--- src/rtl/reg_port_ctrl_if.sv ---
// Bundle of decode, execute and register-file port signals seen by reg_port_ctrl.
// master is the controller side; slave is the surrounding datapath.
interface reg_port_ctrl_if #(
  parameter int ADDR_W = 5,
  parameter int DATA_W = 32
);
  logic              req_valid;
  logic              req_ready;
  logic [ADDR_W-1:0] req_rs;
  logic [ADDR_W-1:0] req_rt;
  logic [ADDR_W-1:0] req_rd;
  logic              req_wb;
  logic              op_valid;
  logic              op_ready;
  logic [DATA_W-1:0] op_a;
  logic [DATA_W-1:0] op_b;
  logic              res_valid;
  logic [DATA_W-1:0] res_data;
  logic              done;
  logic [ADDR_W-1:0] dir_a;
  logic [ADDR_W-1:0] dir_b;
  logic [ADDR_W-1:0] dir_wra;
  logic [DATA_W-1:0] di;
  logic              reg_rd;
  logic              reg_wr;
  logic [DATA_W-1:0] doa;
  logic [DATA_W-1:0] dob;

  modport master (
    input  req_valid, req_rs, req_rt, req_rd, req_wb, op_ready, res_valid, res_data, doa, dob,
    output req_ready, op_valid, op_a, op_b, done, dir_a, dir_b, dir_wra, di, reg_rd, reg_wr
  );

  modport slave (
    output req_valid, req_rs, req_rt, req_rd, req_wb, op_ready, res_valid, res_data, doa, dob,
    input  req_ready, op_valid, op_a, op_b, done, dir_a, dir_b, dir_wra, di, reg_rd, reg_wr
  );
endinterface

--- src/rtl/reg_port_ctrl.sv ---
// Register-file port sequencer: read both operands, hand them to execute,
// optionally wait for the result and write it back. All outputs are registered.
module reg_port_ctrl #(
  parameter int ADDR_W      = 5,
  parameter int DATA_W      = 32,
  parameter bit ZERO_REG_WP = 1'b1
) (
  input  logic            clk,
  input  logic            rst_n,
  reg_port_ctrl_if.master bus
);

  typedef enum logic [2:0] {IDLE, READ, OPER, WAIT_RES, WRITE} state_t;

  state_t            state, state_nx;
  logic [ADDR_W-1:0] rd_q, rd_nx;
  logic              wb_q, wb_nx;

  logic              req_ready_nx, op_valid_nx, done_nx, reg_rd_nx, reg_wr_nx;
  logic [ADDR_W-1:0] dir_a_nx, dir_b_nx, dir_wra_nx;
  logic [DATA_W-1:0] op_a_nx, op_b_nx, di_nx;

  always_ff @(posedge clk or negedge rst_n) begin
    if (!rst_n) begin
      state         <= IDLE;
      rd_q          <= '0;
      wb_q          <= 1'b0;
      bus.req_ready <= 1'b1;
      bus.op_valid  <= 1'b0;
      bus.done      <= 1'b0;
      bus.reg_rd    <= 1'b0;
      bus.reg_wr    <= 1'b0;
      bus.dir_a     <= '0;
      bus.dir_b     <= '0;
      bus.dir_wra   <= '0;
      bus.op_a      <= '0;
      bus.op_b      <= '0;
      bus.di        <= '0;
    end else begin
      state         <= state_nx;
      rd_q          <= rd_nx;
      wb_q          <= wb_nx;
      bus.req_ready <= req_ready_nx;
      bus.op_valid  <= op_valid_nx;
      bus.done      <= done_nx;
      bus.reg_rd    <= reg_rd_nx;
      bus.reg_wr    <= reg_wr_nx;
      bus.dir_a     <= dir_a_nx;
      bus.dir_b     <= dir_b_nx;
      bus.dir_wra   <= dir_wra_nx;
      bus.op_a      <= op_a_nx;
      bus.op_b      <= op_b_nx;
      bus.di        <= di_nx;
    end
  end

  // Outputs are computed for the next state so they appear registered in it.
  always_comb begin
    state_nx    = state;
    rd_nx       = rd_q;
    wb_nx       = wb_q;
    dir_a_nx    = bus.dir_a;
    dir_b_nx    = bus.dir_b;
    dir_wra_nx  = bus.dir_wra;
    op_a_nx     = bus.op_a;
    op_b_nx     = bus.op_b;
    di_nx       = bus.di;
    op_valid_nx = 1'b0;
    done_nx     = 1'b0;
    reg_rd_nx   = 1'b0;
    reg_wr_nx   = 1'b0;

    unique case (state)
      IDLE: begin
        if (bus.req_valid) begin
          state_nx  = READ;
          rd_nx     = bus.req_rd;
          wb_nx     = bus.req_wb;
          dir_a_nx  = bus.req_rs;
          dir_b_nx  = bus.req_rt;
          reg_rd_nx = 1'b1;
        end
      end
      READ: begin
        // The register file has driven doa/dob since the negedge of this cycle.
        op_a_nx     = bus.doa;
        op_b_nx     = bus.dob;
        op_valid_nx = 1'b1;
        state_nx    = OPER;
      end
      OPER: begin
        if (bus.op_ready) begin
          if (wb_q) begin
            state_nx = WAIT_RES;
          end else begin
            state_nx = IDLE;
            done_nx  = 1'b1;
          end
        end else begin
          op_valid_nx = 1'b1;
        end
      end
      WAIT_RES: begin
        if (bus.res_valid) begin
          di_nx      = bus.res_data;
          dir_wra_nx = rd_q;
          reg_wr_nx  = !(ZERO_REG_WP && (rd_q == '0));
          state_nx   = WRITE;
        end
      end
      WRITE: begin
        state_nx = IDLE;
        done_nx  = 1'b1;
      end
      default: state_nx = IDLE;
    endcase

    req_ready_nx = (state_nx == IDLE);
  end

endmodule

--- src/flat_wrapper.sv ---
// flat-port wrapper written by rule: the top's interface ports become plain ports
module reg_port_ctrl_flat 
#(
  parameter int ADDR_W      = 5,
  parameter int DATA_W      = 32,
  parameter bit ZERO_REG_WP = 1'b1
)
  (clk, rst_n, bus_req_valid, bus_req_rs, bus_req_rt, bus_req_rd, bus_req_wb, bus_op_ready, bus_res_valid, bus_res_data, bus_doa, bus_dob, bus_req_ready, bus_op_valid, bus_op_a, bus_op_b, bus_done, bus_dir_a, bus_dir_b, bus_dir_wra, bus_di, bus_reg_rd, bus_reg_wr);
  reg_port_ctrl_if #(.ADDR_W(ADDR_W), .DATA_W(DATA_W)) bus_i ();
  input  logic clk;
  input  logic rst_n;
  input wire logic [$bits(bus_i.req_valid)-1:0] bus_req_valid;
  input wire logic [$bits(bus_i.req_rs)-1:0] bus_req_rs;
  input wire logic [$bits(bus_i.req_rt)-1:0] bus_req_rt;
  input wire logic [$bits(bus_i.req_rd)-1:0] bus_req_rd;
  input wire logic [$bits(bus_i.req_wb)-1:0] bus_req_wb;
  input wire logic [$bits(bus_i.op_ready)-1:0] bus_op_ready;
  input wire logic [$bits(bus_i.res_valid)-1:0] bus_res_valid;
  input wire logic [$bits(bus_i.res_data)-1:0] bus_res_data;
  input wire logic [$bits(bus_i.doa)-1:0] bus_doa;
  input wire logic [$bits(bus_i.dob)-1:0] bus_dob;
  output wire logic [$bits(bus_i.req_ready)-1:0] bus_req_ready;
  output wire logic [$bits(bus_i.op_valid)-1:0] bus_op_valid;
  output wire logic [$bits(bus_i.op_a)-1:0] bus_op_a;
  output wire logic [$bits(bus_i.op_b)-1:0] bus_op_b;
  output wire logic [$bits(bus_i.done)-1:0] bus_done;
  output wire logic [$bits(bus_i.dir_a)-1:0] bus_dir_a;
  output wire logic [$bits(bus_i.dir_b)-1:0] bus_dir_b;
  output wire logic [$bits(bus_i.dir_wra)-1:0] bus_dir_wra;
  output wire logic [$bits(bus_i.di)-1:0] bus_di;
  output wire logic [$bits(bus_i.reg_rd)-1:0] bus_reg_rd;
  output wire logic [$bits(bus_i.reg_wr)-1:0] bus_reg_wr;
  assign bus_i.req_valid = bus_req_valid;
  assign bus_i.req_rs = bus_req_rs;
  assign bus_i.req_rt = bus_req_rt;
  assign bus_i.req_rd = bus_req_rd;
  assign bus_i.req_wb = bus_req_wb;
  assign bus_i.op_ready = bus_op_ready;
  assign bus_i.res_valid = bus_res_valid;
  assign bus_i.res_data = bus_res_data;
  assign bus_i.doa = bus_doa;
  assign bus_i.dob = bus_dob;
  assign bus_req_ready = bus_i.req_ready;
  assign bus_op_valid = bus_i.op_valid;
  assign bus_op_a = bus_i.op_a;
  assign bus_op_b = bus_i.op_b;
  assign bus_done = bus_i.done;
  assign bus_dir_a = bus_i.dir_a;
  assign bus_dir_b = bus_i.dir_b;
  assign bus_dir_wra = bus_i.dir_wra;
  assign bus_di = bus_i.di;
  assign bus_reg_rd = bus_i.reg_rd;
  assign bus_reg_wr = bus_i.reg_wr;
  reg_port_ctrl #(.ADDR_W(ADDR_W), .DATA_W(DATA_W), .ZERO_REG_WP(ZERO_REG_WP)) u_core (.clk(clk), .rst_n(rst_n), .bus(bus_i));
endmodule
--- config.mk ---
export PLATFORM = ihp-sg13g2
export DESIGN_NAME = reg_port_ctrl_flat
export DESIGN_NICKNAME = d
export VERILOG_FILES = /design/src/rtl/reg_port_ctrl_if.sv /design/src/rtl/reg_port_ctrl.sv /design/src/flat_wrapper.sv
export SDC_FILE = /design/constraint.sdc
export NUM_CORES = 1
export LEC_CHECK = 0
export BUFFER_PORTS_ARGS = -buffer_cell sg13g2_buf_4
export CAP_MARGIN = 20
export CORE_MARGIN = 30
export CORE_UTILIZATION = 50
export DETAILED_ROUTE_END_ITERATION = 8
export PLACE_DENSITY = 0.86
export SYNTH_ARGS = -nofsm -noshare
export SYNTH_HDL_FRONTEND = slang
export SYNTH_SLANG_ARGS = --single-unit
--- constraint.sdc ---
create_clock -name clk -period 2.1 [get_ports clk]
set_clock_uncertainty 0.15 [all_clocks]
set_input_delay 0.42 -clock clk [delete_from_list [all_inputs] [get_ports clk]]
set_output_delay 0.42 -clock clk [all_outputs]
set_load 0.01 [all_outputs]
# After elaboration in Yosys (flattened, before gate mapping)
# Cells that the tools add are included.
[totals]
elab_cells = 38
in_bits = 117
output_inout_bits = 116
reg_bits = 125
[classes]
reduce_logical = 6
mux = 14
eq_ne = 4
[ops]
columns = ["op", "count"]
rows = [
  ["$pmux 3 s4", 1],
  ["$mux 3", 3],
  ["$mux 1", 7],
  ["$eq 3x2->1 const B", 2],
  ["$logic_not 3->1", 2],
  ["$logic_not 5->1", 1],
  ["$pmux 1 s2", 2],
  ["$reduce_and 2->1", 2],
  ["$eq 3x1->1 const B", 1],
  ["$eq 3x3->1 const B", 1],
  ["$mux 2", 1],
  ["$logic_not 1->1", 1],
]

# Depth between registers and ports, before layout
# Gate-level depths: netlist of the first run.
[logic_depth]
ltp_word = 4
ltp_mapped = 6
depth_no_buf = 3

# Worst setup path after synthesis of the first run
# Ideal clock, no wire load.
[synth_path]
kind = "in2reg"
from = "in bus_res_valid"
to = "reg, netlist name u_core.bus.di[23]"
n_path_buf = 2
setup_time_ps = 122
arrival_ps = 971
path_slack_ps = 857
path_stages = 5
path_cell_list = "nand2_1 -> nor3_2 -> buf_8 -> buf_8 -> mux2_1"
[synth_between]
elab_chain_cells = 1
[synth_rtl]
columns = ["element", "line", "source"]
rows = [
  ["start, declared", "flat_wrapper.sv:18", "input wire logic [$bits(bus_i.res_valid)-1:0] bus_res_valid;"],
  ["$reduce_and 2->1 (no line)", "n/a", ""],
]
# No other way between the ends.
# A chain may end at the register's enable or synchronous reset.

# Final worst setup path of the first run
[layout_path]
from = "reg u_core.state[2]"
to = "reg, netlist name u_core.bus.op_a[8]"
[layout_between]
elab_chain_cells = 1
[layout_rtl]
columns = ["element", "line", "source"]
rows = [
  ["start, declared", "reg_port_ctrl.sv:15", "state_t state, state_nx;"],
  ["start signal, assigned", "reg_port_ctrl.sv:40", "state <= state_nx;"],
  ["$eq 3x1->1", "reg_port_ctrl.sv:73", "unique case (state)"],
]
# No other way between the ends.

==> qor.json, run 1 <==
{
  "outcome": {"value": "complete, but fails checks"},
  "failed_checks": {"value": "fanout limit"},
  "first_iter_violations": {"value": 171},
  "tns": {"value": 0, "unit": "ns"},
  "setup.reg_to_reg.worst_slack": {"value": 0.58, "unit": "ns"},
  "fillCellCount": {"value": 614},
  "postCtsSetupRepairBufs": {"value": 0},
  "hold_end": {"value": "u_core.bus.di[25]$_DFFE_PN0P_"},
  "timing_max_transition_violations_final": {"value": 0},
  "clk_pin_slew_worst_paths": {"value": 0.04, "unit": "ns"},
  "critPathCaptureType": {"value": "flip-flop"},
  "route.antenna.remaining_nets": {"value": 0},
  "largest_area_contributor_in_the_synthesized_netlist": {"value": "sg13g2_dfrbpq_1"},
  "period_minus_slack": {"value": 1.52, "unit": "ns"},
  "dp.final_hpwl": {"value": 19.4, "unit": "mm"},
  "first_global_vias": {"value": 3781},
  "tritoncts_num_sinks": {"value": 125},
  "timing.hold.worst_path_depth": {"value": 2},
  "worst_r2r_path_depth": {"value": 5},
  "final_core_util": {"value": 0.775},
  "total_via_count_in_the_routed_design": {"value": 3320},
  "routedWlPerCell": {"value": 38.5, "unit": "um"},
  "grt_use_total": {"value": 0.0830},
  "postCtsHoldBufs": {"value": 0},
  "dp_worst_setup_slack": {"value": 0.513, "unit": "ns"},
  "synth_area_per_cell": {"value": 30.4, "unit": "um2"},
  "worstPathMaxFanout": {"value": 8},
  "fmaxAchievable": {"value": 660, "unit": "MHz"},
  "drt_wl_total": {"value": 23.2, "unit": "mm"},
  "min-delay-path-class": {"value": "in2reg"},
  "cts-htree-levels": {"value": 5},
  "grt_max_degree": {"value": 17},
  "worst_hold_startpoint": {"value": "bus_res_data[25]"},
  "worst_path_required_time": {"value": 2.25, "unit": "ns"},
  "hold_viol": {"value": 0},
  "global_route.overflow_total": {"value": 0},
  "layout-drive-gt1-share": {"value": 0.479},
  "die_w": {"value": 192, "unit": "um"},
  "die_area": {"value": 37000, "unit": "um2"},
  "fanout_violations": {"value": 1},
  "tightest_slew": {"value": 0.315, "unit": "ns"},
  "dominantRegCellSynth": {"value": "sg13g2_dfrbpq_1"},
  "final_min_period_over_clock_period": {"value": 0.722},
  "metal3RoutedLength": {"value": 9.80, "unit": "mm"},
  "setup_repair_after_global_routing_missed_its_margin": {"value": "false"},
  "max_cap_violations": {"value": 0},
  "drc_errors": {"value": 0},
  "chipHeight": {"value": 192, "unit": "um"},
  "grt_first_pass_wirelength": {"value": 32.3, "unit": "mm"},
  "final_cell_area": {"value": 13100, "unit": "um2"},
  "synth_nets": {"value": 406},
  "fin_nets": {"value": 719},
  "criticalPathCategory": {"value": "reg2reg"},
  "yosysMostFrequentCell": {"value": "sg13g2_dfrbpq_1"},
  "place_area": {"value": 12200, "unit": "um2"},
  "wl_metal2": {"value": 13.2, "unit": "mm"},
  "tritoncts": {"value": "built"},
  "antenna_found_initial": {"value": 0},
  "most_used_standard_cells_in_the_synthesized_netlist": {"value": "sg13g2_dfrbpq_1, sg13g2_mux2_1, sg13g2_buf_4"},
  "post_synth_instance_area": {"value": 8770, "unit": "um2"},
  "power.static_leakage": {"value": 381, "unit": "nW"},
  "post_synth_inst_count": {"value": 289},
  "antenna-diode-count": {"value": 0},
  "cellPowerDensity": {"value": 787, "unit": "nW/um2"},
  "final_critical_path_setup_slack": {"value": 0.585, "unit": "ns"},
  "clock_tree.root_cell": {"value": "sg13g2_buf_4"},
  "tritoncts.num_buffers": {"value": 49},
  "reg2reg_from": {"value": "u_core.state[2]$_DFF_PN0_"},
  "core": {"value": 17000, "unit": "um2"},
  "worst_r2r_endpoint": {"value": "u_core.bus.op_a[8]$_DFFE_PN0P_"},
  "cp-start-kind": {"value": "flip-flop"},
  "ys_seq_elements": {"value": 125},
  "core.rowCount": {"value": 34},
  "synth.top_cells.by_area": {"value": "sg13g2_dfrbpq_1, sg13g2_mux2_1, sg13g2_buf_4"},
  "synth.yosys.warnings": {"value": 1},
  "cts_resized": {"value": 0},
  "boundaryPins": {"value": 233},
  "first_pass_iters": {"value": 4},
  "final_weighted_congestion_of_routability_driven_global_placement": {"value": 0.591},
  "viasPerCell": {"value": 5.51},
  "syn_to_final_growth": {"value": 49.8, "unit": "%"},
  "ys_types": {"value": 18},
  "synth_top_cell_area_share": {"value": 0.698},
  "floorplan.initialDensity": {"value": 0.517},
  "finalSetupViolations": {"value": 0},
  "crit_arrival": {"value": 1.66, "unit": "ns"},
  "nWellTaps": {"value": 0},
  "portBuffers": {"value": 232},
  "clock_latency": {"value": 0.42, "unit": "ns"},
  "slew_headroom": {"value": 0.874},
  "clock_path_buffers": {"value": 3},
  "ir_drop": {"value": 14.6, "unit": "mV"},
  "ys_seq_area_frac": {"value": 0.698},
  "wl_metal4": {"value": 174, "unit": "um"}
}
-- metrics by stage --
step / hold slack (ns) / power (mW) / std cells
global route: 0.000121 / 10.8 / 603
CTS: 0.0246 / 10.4 / 599
detailed placement: 0.162 / 8.61 / 547
floorplan: 0.154 / 6.74 / 289
global placement: 0.162 / 8.50 / 547
finish: 0.0376 / 10.3 / 603
-- where the power goes --
group / total [mW] / internal (mW) / switching [mW]
Clock: 1.80 / 1.13 / 0.664
Sequential: 5.30 / 4.86 / 0.446
Combinational: 3.24 / 2.05 / 1.19
-- area by class of cell --
type	count	area [um2]	area share
clock inverter	3	16.3	0.00124
multi-input combinational	145	2380	0.181
sequential	125	6120	0.466
clock buffer	49	856	0.0652
inverter	4	23.6	0.00179
timing repair buffer	277	3740	0.285
-- cells in the final DEF, fill, tap and decap left out, drive strengths merged --
cell type / count
o21ai: 3
a21o: 1
buf: 322
inv: 7
nor4: 1
nor2b: 2
a21oi: 2
dlygate4sd3: 4
mux2: 117
nand2b: 6
nor2: 3
nor3: 3
and2: 3
a22oi: 1
nand2: 3
dfrbpq: 125
-- layer usage --
layer	track usage	vias to the layer above	share of wire
Metal5	0	-	0
Metal4	0.00133	0	0.0075
Metal3	0.126	25	0.42
Metal2	0.215	1542	0.57
Metal1	-	1753	-
-- worst max-delay path, stage by stage (launching register included) --
cell and delay [ns]:
sg13g2_dfrbpq_1 0.23, sg13g2_nor2_1 0.11, sg13g2_nand2_1 0.30, sg13g2_buf_2 0.21, sg13g2_buf_1 0.20, sg13g2_mux2_1 0.19
-- state kept, by name, summed over array words and instances, names as in the netlist, 3 cells and up --
signal              flops
u_core.bus.dir_a        5
u_core.bus.di          32
u_core.rd_q             5
u_core.state            3
u_core.bus.dir_wra      5
u_core.bus.op_b        32
u_core.bus.dir_b        5
u_core.bus.op_a        32
-- worst max-delay path by stage --
stage                                                 to                 startpoint  depth (start not counted)
after floorplan            u_core.bus.di[23]$_DFFE_PN0P_              bus_res_valid                          5
after global placement      u_core.bus.di[1]$_DFFE_PN0P_              bus_res_valid                          5
after detailed placement   u_core.bus.di[19]$_DFFE_PN0P_              bus_res_valid                          5
after CTS                 u_core.bus.op_a[8]$_DFFE_PN0P_  u_core.state[2]$_DFF_PN0_                          5
after global routing      u_core.bus.op_a[8]$_DFFE_PN0P_  u_core.state[2]$_DFF_PN0_                          5
final                     u_core.bus.op_a[8]$_DFFE_PN0P_  u_core.state[2]$_DFF_PN0_                          5
-- cell families after synthesis --
logic type	after synthesis	share of synthesized area
buffers and inverters	19	0.0306
muxes	117	0.242
DFF	125	0.698
and+or+nand+nor	21	0.0215
AOI/OAI and AO/OA	7	0.00786
Note: power is estimated with default switching activity, not from simulation.
==> inputs of run 2 (changes only) <==
--- a/config.mk
+++ b/config.mk
@@ -8,9 +8,9 @@
 export BUFFER_PORTS_ARGS = -buffer_cell sg13g2_buf_4
 export CAP_MARGIN = 20
 export CORE_MARGIN = 30
-export CORE_UTILIZATION = 50
+export CORE_UTILIZATION = 43
 export DETAILED_ROUTE_END_ITERATION = 8
-export PLACE_DENSITY = 0.86
+export PLACE_DENSITY = 0.78
 export SYNTH_ARGS = -nofsm -noshare
 export SYNTH_HDL_FRONTEND = slang
 export SYNTH_SLANG_ARGS = --single-unit
==> constraint.sdc (replaced) <==
create_clock -name clk -period 1.3 [get_ports clk]
set_clock_uncertainty 0.15 [all_clocks]
set_input_delay 0.26 -clock clk [delete_from_list [all_inputs] [get_ports clk]]
set_output_delay 0.26 -clock clk [all_outputs]
set_load 0.01 [all_outputs]
==> run 2 against run 1 <==
  * Combinational power is 77% higher
  * Die area is 11% higher
  * Clock power grew to 2.9 times the previous value
  * Global-route usage is 1.0 points higher
  * Register-to-register slack worse by 0.53 ns
  * The run ends with fanout limit, setup timing unresolved
==> qor.json, run 2 (synthesis results as in run 1) <==
{
  "boundaryPins": {"value": 233, "change": "unchanged"},
  "failed_checks": {"value": "fanout limit, setup timing"},
  "dp_worst_setup_slack": {"value": 0.00233, "unit": "ns", "change": "-0.511 ns"},
  "dp.final_hpwl": {"value": 18.8, "unit": "mm", "change": "-2.9%"},
  "chipHeight": {"value": 203, "unit": "um", "change": "+5.4%"},
  "portBuffers": {"value": 232, "change": "unchanged"},
  "syn_to_final_growth": {"value": 80.3, "unit": "%"},
  "layout-drive-gt1-share": {"value": 0.433, "change": "-0.0465"},
  "fmaxAchievable": {"value": 757, "unit": "MHz"},
  "critPathCaptureType": {"value": "flip-flop"},
  "antenna_found_initial": {"value": 0, "change": "unchanged"},
  "pwr-share-clk": {"value": 0.263, "change": "+0.089"},
  "outcome": {"value": "complete, but fails checks"},
  "die_area": {"value": 41100, "unit": "um2", "change": "+11%"},
  "tritoncts": {"value": "built"},
  "swShare": {"value": 0.226, "change": "+0.00357"},
  "final_min_period_over_clock_period": {"value": 1.02},
  "first_iter_violations": {"value": 244, "change": "+43%"},
  "cp-start-kind": {"value": "primary input"},
  "slowest_delay": {"value": 0.36, "unit": "ns", "change": "+0.06 ns"},
  "power.static_leakage": {"value": 478, "unit": "nW", "change": "+26%"},
  "metal3RoutedLength": {"value": 11.4, "unit": "mm", "change": "+16%"},
  "min-delay-path-class": {"value": "in2async"},
  "fin_nets": {"value": 837, "change": "+16%"},
  "tightest_slew": {"value": 0.257, "unit": "ns", "change": "-0.0583 ns"},
  "timing.critical_path.cells": {"value": "dlygate4sd3_1, buf_4, nand2_1, nor3_2, buf_8, buf_4, mux2_1"},
  "core": {"value": 19900, "unit": "um2", "change": "+18%"},
  "portion_of_total_power_attributed_to_sequential_cells": {"value": 0.443, "change": "-0.070"},
  "drt_wl_total": {"value": 29.0, "unit": "mm", "change": "+25%"},
  "ir_drop": {"value": 51.5, "unit": "mV", "change": "+250%"},
  "layout.cells.most_common": {"value": "sg13g2_buf_4"},
  "cell_internal_power_dissipation": {"value": 15.2, "unit": "mW", "change": "+88%"},
  "setup_repair_after_global_routing_missed_its_margin": {"value": "true"},
  "largest_registers_ranked_by_flip_flop_count": {"value": "u_core.bus.di x32, u_core.bus.op_a x32, u_core.bus.op_b x32"},
  "hold_viol": {"value": 0, "change": "unchanged"},
  "pwr-share-comb": {"value": 0.294, "change": "-0.019"},
  "p_switching": {"value": 4.42, "unit": "mW", "change": "+92%"},
  "clock_tree.root_cell": {"value": "sg13g2_buf_8"},
  "core.rowCount": {"value": 37, "change": "+8.8%"},
  "route.top_layer_used": {"value": "Metal5"},
  "grt_first_pass_wirelength": {"value": 41.1, "unit": "mm", "change": "+27%"},
  "slew_headroom": {"value": 0.898, "change": "+0.0232"},
  "totalPowerFinal": {"value": 19.6, "unit": "mW", "change": "+89%"},
  "fanout_violations": {"value": 1, "change": "unchanged"},
  "wl_metal4": {"value": 531, "unit": "um", "change": "+210%"},
  "cellPowerDensity": {"value": 1240, "unit": "nW/um2", "change": "+57%"},
  "worst_path_required_time": {"value": 1.38, "unit": "ns", "change": "-0.87 ns"},
  "global_route.overflow_total": {"value": 0, "change": "unchanged"},
  "timing.critical_path.mode_cell": {"value": "sg13g2_buf_4"},
  "cts-htree-levels": {"value": 5, "change": "unchanged"},
  "tritoncts_num_sinks": {"value": 125, "change": "unchanged"},
  "grt_use_total": {"value": 0.0934, "change": "+0.0104"},
  "wl_metal2": {"value": 17.1, "unit": "mm", "change": "+29%"},
  "critical-path-slowest-cell": {"value": "sg13g2_dlygate4sd3_1"},
  "crit_arrival": {"value": 1.40, "unit": "ns", "change": "-0.26 ns"},
  "grt_max_degree": {"value": 17, "change": "unchanged"},
  "postCtsSetupRepairBufs": {"value": 0, "change": "unchanged"},
  "max_cap_violations": {"value": 0, "change": "unchanged"},
  "clk_pin_slew_worst_paths": {"value": 0.02, "unit": "ns", "change": "-0.02 ns"},
  "finalSetupViolations": {"value": 1, "change": "+1"},
  "total_via_count_in_the_routed_design": {"value": 4015, "change": "+21%"},
  "first_pass_iters": {"value": 4, "change": "unchanged"},
  "final_critical_path_setup_slack": {"value": -0.0214, "unit": "ns", "change": "-0.606 ns"},
  "period_minus_slack": {"value": 1.32, "unit": "ns"},
  "criticalPathCategory": {"value": "in2reg"},
  "die_w": {"value": 203, "unit": "um", "change": "+5.4%"},
  "antenna-diode-count": {"value": 0, "change": "unchanged"},
  "crit_buf_inv": {"value": 4, "change": "+2"},
  "final_weighted_congestion_of_routability_driven_global_placement": {"value": 0.609, "change": "+2.9%"},
  "layout.cells.most_common_list": {"value": "sg13g2_buf_4, sg13g2_dfrbpq_1, sg13g2_mux2_1"},
  "tritoncts.num_buffers": {"value": 49, "change": "unchanged"},
  "clock_path_buffers": {"value": 3, "change": "unchanged"},
  "fillCellCount": {"value": 603, "change": "-1.8%"},
  "first_global_vias": {"value": 4468, "change": "+18%"},
  "timing_max_transition_violations_final": {"value": 0, "change": "unchanged"},
  "routedWlPerCell": {"value": 40.3, "unit": "um", "change": "+4.7%"},
  "viasPerCell": {"value": 5.57, "change": "+1.1%"},
  "floorplan.initialDensity": {"value": 0.440, "change": "-0.0771"},
  "clock_latency": {"value": 0.36, "unit": "ns", "change": "-0.06 ns"},
  "route.antenna.remaining_nets": {"value": 0, "change": "unchanged"},
  "worstPathMaxFanout": {"value": 8, "change": "unchanged"},
  "nWellTaps": {"value": 0, "change": "unchanged"},
  "worst_path_dominant_cell_family": {"value": "buffers and inverters"},
  "drc_errors": {"value": 0, "change": "unchanged"}
}
[run 2: layout make-up]
class,instances,area [um2],share of cell area
repair buffers,395,5770,0.365
multi-input cells,145,2380,0.151
clock buffers,49,1500,0.0951
clock inverters,3,16.3,0.00103
inverters,4,23.6,0.00149
flip-flops and latches,125,6120,0.387
[run 2: path summary, 6_finish.rpt]
kind                                                     from                         endpoint  slack [ns]  depth (start not counted)
worst max-delay path                            bus_res_valid    u_core.bus.di[10]$_DFFE_PN0P_       -0.02                          7
worst min-delay path                                    rst_n   u_core.bus.op_a[2]$_DFFE_PN0P_        0.06                          2
worst max register to register      u_core.state[1]$_DFF_PN0_  u_core.bus.op_b[17]$_DFFE_PN0P_        0.05                          5
worst min register to register  u_core.bus.di[12]$_DFFE_PN0P_    u_core.bus.di[12]$_DFFE_PN0P_        0.17                          1
max in group asynchronous                               rst_n  u_core.bus.op_a[21]$_DFFE_PN0P_        0.51                          4
min in group clk                u_core.bus.di[12]$_DFFE_PN0P_    u_core.bus.di[12]$_DFFE_PN0P_        0.17                          1
[run 2: power groups by stage]
stage | sequential (mW) | clock [mW] | combinational [mW]
2_1_floorplan | 8.76 | 0 | 2.14
5_1_grt | 8.83 | 5.39 | 6.10
6_report | 8.68 | 5.15 | 5.75
4_1_cts | 8.63 | 5.14 | 5.70
3_5_place_dp | 8.62 | 0 | 5.42
3_3_place_gp | 8.58 | 0 | 5.34
[run 2: routing by layer]
| metal | track usage | vias to the layer above |
|---|---|---|
| Metal1 | - | 1994 |
| Metal2 | 0.258 | 1943 |
| Metal3 | 0.129 | 76 |
| Metal4 | 0.000527 | 2 |
| Metal5 | 0 | - |
[run 2: worst register-to-register path, stage by stage, from the launching register on]
cell and delay (ns):
sg13g2_dfrbpq_1 0.22, sg13g2_nor2_1 0.10, sg13g2_nand2_1 0.20, sg13g2_buf_1 0.14, sg13g2_buf_2 0.14, sg13g2_mux2_1 0.18
[run 2: through the flow]
step / instances / hold WS (ns) / instance area (um2) / util / setup TNS, ns
after detailed placement: 554 / 0.162 / 12400 / 0.623 / 0
final: 721 / 0.0624 / 15800 / 0.793 / -0.0214
after floorplan: 289 / 0.154 / 8770 / - / 0
after global placement: 553 / 0.162 / 12400 / 0.622 / 0
after global routing: 721 / 0.0311 / 15800 / 0.793 / -0.430
after CTS: 721 / 0.0558 / 15800 / 0.793 / 0
[run 2: timing repair]
| action | CTS | global route |
|---|---|---|
| endpoints found under the hold margin | 115 | 0 |
| endpoints found under the setup margin | 0 | 28 |
| hold buffers | 115 | 0 |
| resized for setup | 0 | 1 |
==> inputs of run 3 (changes only) <==
--- a/config.mk
+++ b/config.mk
@@ -8,9 +8,10 @@
 export BUFFER_PORTS_ARGS = -buffer_cell sg13g2_buf_4
 export CAP_MARGIN = 20
 export CORE_MARGIN = 30
-export CORE_UTILIZATION = 43
+export CORE_UTILIZATION = 50
 export DETAILED_ROUTE_END_ITERATION = 8
-export PLACE_DENSITY = 0.78
+export PLACE_DENSITY = 0.86
+export SETUP_SLACK_MARGIN = 0.02
 export SYNTH_ARGS = -nofsm -noshare
 export SYNTH_HDL_FRONTEND = slang
 export SYNTH_SLANG_ARGS = --single-unit
==> constraint.sdc (replaced) <==
create_clock -name clk -period 1.7 [get_ports clk]
set_clock_uncertainty 0.15 [all_clocks]
set_input_delay 0.34 -clock clk [delete_from_list [all_inputs] [get_ports clk]]
set_output_delay 0.34 -clock clk [all_outputs]
set_load 0.01 [all_outputs]
==> run 3 against run 2 <==
  * The flow finishes with violations (fanout limit)
  * Combinational power shrank 25%
  * Critical path depth shrank 2
  * Sequential share of layout area grew 2.2 points
==> qor.json, run 3 (synthesis results as in run 1) <==
{
  "final_weighted_congestion_of_routability_driven_global_placement": {"value": 0.597, "change": "-2.0%"},
  "drt_wl_total": {"value": 29.0, "unit": "mm", "change": "-0.31%"},
  "grt_max_degree": {"value": 17, "change": "unchanged"},
  "clk_pin_slew_worst_paths": {"value": 0.04, "unit": "ns", "change": "+0.02 ns"},
  "place_area": {"value": 12200, "unit": "um2", "change": "-1.3%"},
  "failed_checks": {"value": "fanout limit"},
  "clock_latency": {"value": 0.42, "unit": "ns", "change": "+0.06 ns"},
  "cellPowerDensity": {"value": 885, "unit": "nW/um2", "change": "-29%"},
  "chipHeight": {"value": 192, "unit": "um", "change": "-5.1%"},
  "final_critical_path_setup_slack": {"value": 0.270, "unit": "ns", "change": "+0.291 ns"},
  "period_minus_slack": {"value": 1.43, "unit": "ns"},
  "route.top_layer_used": {"value": "Metal4"},
  "viasPerCell": {"value": 5.71, "change": "+2.5%"},
  "max_cap_violations": {"value": 0, "change": "unchanged"},
  "cp-start-kind": {"value": "flip-flop"},
  "tightest_slew": {"value": 0.290, "unit": "ns", "change": "+0.0334 ns"},
  "tritoncts_num_sinks": {"value": 125, "change": "unchanged"},
  "critical-path-slowest-cell": {"value": "sg13g2_dfrbpq_1"},
  "timing_max_transition_violations_final": {"value": 0, "change": "unchanged"},
  "worstPathMaxFanout": {"value": 8, "change": "unchanged"},
  "postCtsHoldBufs": {"value": 114, "change": "-0.87%"},
  "core.rowCount": {"value": 34, "change": "-8.1%"},
  "outcome": {"value": "complete, but fails checks"},
  "core": {"value": 17000, "unit": "um2", "change": "-15%"},
  "slowest_delay": {"value": 0.25, "unit": "ns", "change": "-0.11 ns"},
  "grt_first_pass_wirelength": {"value": 40.0, "unit": "mm", "change": "-2.7%"},
  "cts-htree-levels": {"value": 5, "change": "unchanged"},
  "metal3RoutedLength": {"value": 11.3, "unit": "mm", "change": "-0.89%"},
  "cts_resized": {"value": 0, "change": "unchanged"},
  "setup.reg_to_reg.worst_slack": {"value": 0.27, "unit": "ns", "change": "+0.22 ns"},
  "dp_worst_setup_slack": {"value": 0.238, "unit": "ns", "change": "+0.235 ns"},
  "route.antenna.remaining_nets": {"value": 0, "change": "unchanged"},
  "crit_arrival": {"value": 1.58, "unit": "ns", "change": "+0.18 ns"},
  "routedWlPerCell": {"value": 40.5, "unit": "um", "change": "+0.53%"},
  "power.static_leakage": {"value": 323, "unit": "nW", "change": "-32%"},
  "die_w": {"value": 192, "unit": "um", "change": "-5.1%"},
  "min-delay-path-class": {"value": "in2reg"},
  "slew_headroom": {"value": 0.884, "change": "-0.0133"},
  "tritoncts.num_buffers": {"value": 49, "change": "unchanged"},
  "floorplan.initialDensity": {"value": 0.517, "change": "+0.0771"},
  "tritoncts": {"value": "built"},
  "boundaryPins": {"value": 233, "change": "unchanged"},
  "criticalPathCategory": {"value": "reg2reg"},
  "whs": {"value": 0.0274, "unit": "ns", "change": "-0.0350 ns"},
  "first_iter_violations": {"value": 248, "change": "+1.6%"},
  "critPathCaptureType": {"value": "flip-flop"},
  "first_global_vias": {"value": 4406, "change": "-1.4%"},
  "timing.critical_path.cells": {"value": "nor2_1, nand2_1, buf_2, buf_1, mux2_1"},
  "fanout_violations": {"value": 1, "change": "unchanged"},
  "ir_drop": {"value": 23.3, "unit": "mV", "change": "-55%"},
  "largest_registers_ranked_by_flip_flop_count": {"value": "u_core.bus.di x32, u_core.bus.op_a x32, u_core.bus.op_b x32"},
  "final_min_period_over_clock_period": {"value": 0.841},
  "clock_path_buffers": {"value": 3, "change": "unchanged"},
  "nWellTaps": {"value": 0, "change": "unchanged"},
  "global_route.overflow_total": {"value": 0, "change": "unchanged"},
  "syn_to_final_growth": {"value": 70.8, "unit": "%"},
  "wl_metal2": {"value": 16.9, "unit": "mm", "change": "-1.2%"},
  "worst_path_required_time": {"value": 1.85, "unit": "ns", "change": "+0.47 ns"},
  "portBuffers": {"value": 232, "change": "unchanged"},
  "dp.final_hpwl": {"value": 19.4, "unit": "mm", "change": "+2.8%"},
  "die_area": {"value": 37000, "unit": "um2", "change": "-10%"},
  "clock_tree.root_cell": {"value": "sg13g2_buf_4"},
  "first_pass_iters": {"value": 4, "change": "unchanged"},
  "antenna_found_initial": {"value": 0, "change": "unchanged"},
  "final_cell_area": {"value": 15000, "unit": "um2", "change": "-5.3%"},
  "wl_metal4": {"value": 764, "unit": "um", "change": "+44%"},
  "setup_repair_after_global_routing_missed_its_margin": {"value": "false"},
  "drc_errors": {"value": 0, "change": "unchanged"},
  "tns": {"value": 0, "unit": "ns", "change": "+0.0214 ns"},
  "postCtsSetupRepairBufs": {"value": 0, "change": "unchanged"},
  "layout.cells.most_common": {"value": "sg13g2_buf_4"},
  "layout-drive-gt1-share": {"value": 0.413, "change": "-0.0201"},
  "fmaxAchievable": {"value": 699, "unit": "MHz"},
  "hold_viol": {"value": 0, "change": "unchanged"},
  "fin_nets": {"value": 831, "change": "-0.72%"},
  "layout.cells.most_common_list": {"value": "sg13g2_buf_4, sg13g2_dfrbpq_1, sg13g2_mux2_1"},
  "antenna-diode-count": {"value": 0, "change": "unchanged"},
  "total_via_count_in_the_routed_design": {"value": 4083, "change": "+1.7%"},
  "grt_use_total": {"value": 0.103, "change": "+0.00931"},
  "fillCellCount": {"value": 395, "change": "-34%"},
  "finalSetupViolations": {"value": 0, "change": "-1"}
}
-- run 3: cell types whose count changed in the layout (fill, tap and decap cells not counted) --
cell,previous run,this run
sg13g2_buf_1,19,31
sg13g2_buf_8,38,16
sg13g2_buf_2,15,9
sg13g2_buf_4,241,268
sg13g2_buf_16,16,0
sg13g2_dlygate4sd3_1,115,114
-- run 3: critical path, delay by kind of cell (launching register included) --
family | cells | cell delay, ns
multiplexers | 1 | 0.18
buffers and inverters | 2 | 0.40
AND/OR/NAND/NOR | 2 | 0.33
flip-flops | 1 | 0.25
-- run 3: final timing paths --
path                                                 from                              end  cells past startpoint
max in group asynchronous                           rst_n   u_core.bus.op_b[3]$_DFFE_PN0P_                      4
hold reg to reg            u_core.bus.op_a[8]$_DFFE_PN0P_   u_core.bus.op_a[8]$_DFFE_PN0P_                      1
hold / removal                               bus_op_ready    u_core.bus.op_valid$_DFF_PN0_                      3
min in group asynchronous                           rst_n  u_core.bus.op_b[24]$_DFFE_PN0P_                      2
setup / recovery                u_core.state[2]$_DFF_PN0_  u_core.bus.op_a[22]$_DFFE_PN0P_                      5
setup reg to reg                u_core.state[2]$_DFF_PN0_  u_core.bus.op_a[22]$_DFFE_PN0P_                      5
-- run 3: final cells by class --
class,count,area (um2),share of cell area
Clock buffer,49,856,0.0572
Clock inverter,3,16.3,0.00109
Inverter,4,23.6,0.00157
Multi-Input combinational cell,145,2380,0.159
Sequential cell,125,6120,0.409
Timing Repair Buffer,389,5580,0.372
-- run 3: routing by layer --
layer / track usage / vias up
Metal3: 0.139 / 88
Metal4: 0.00591 / 0
Metal5: 0 / -
Metal2: 0.283 / 2024
Metal1: - / 1971
-- run 3: metrics by stage --
stage | util | std cells | power, mW
after global placement | 0.722 | 549 | 10.5
final | 0.883 | 715 | 13.3
after global routing | 0.883 | 715 | 13.7
after floorplan | - | 289 | 8.33
after detailed placement | 0.722 | 549 | 10.7
after CTS | 0.883 | 715 | 13.1
-- run 3: report_power, final --
| group | switching (mW) | internal [mW] |
|---|---|---|
| Sequential | 0.636 | 6.00 |
| Combinational | 1.63 | 2.69 |
| Clock | 0.906 | 1.40 |
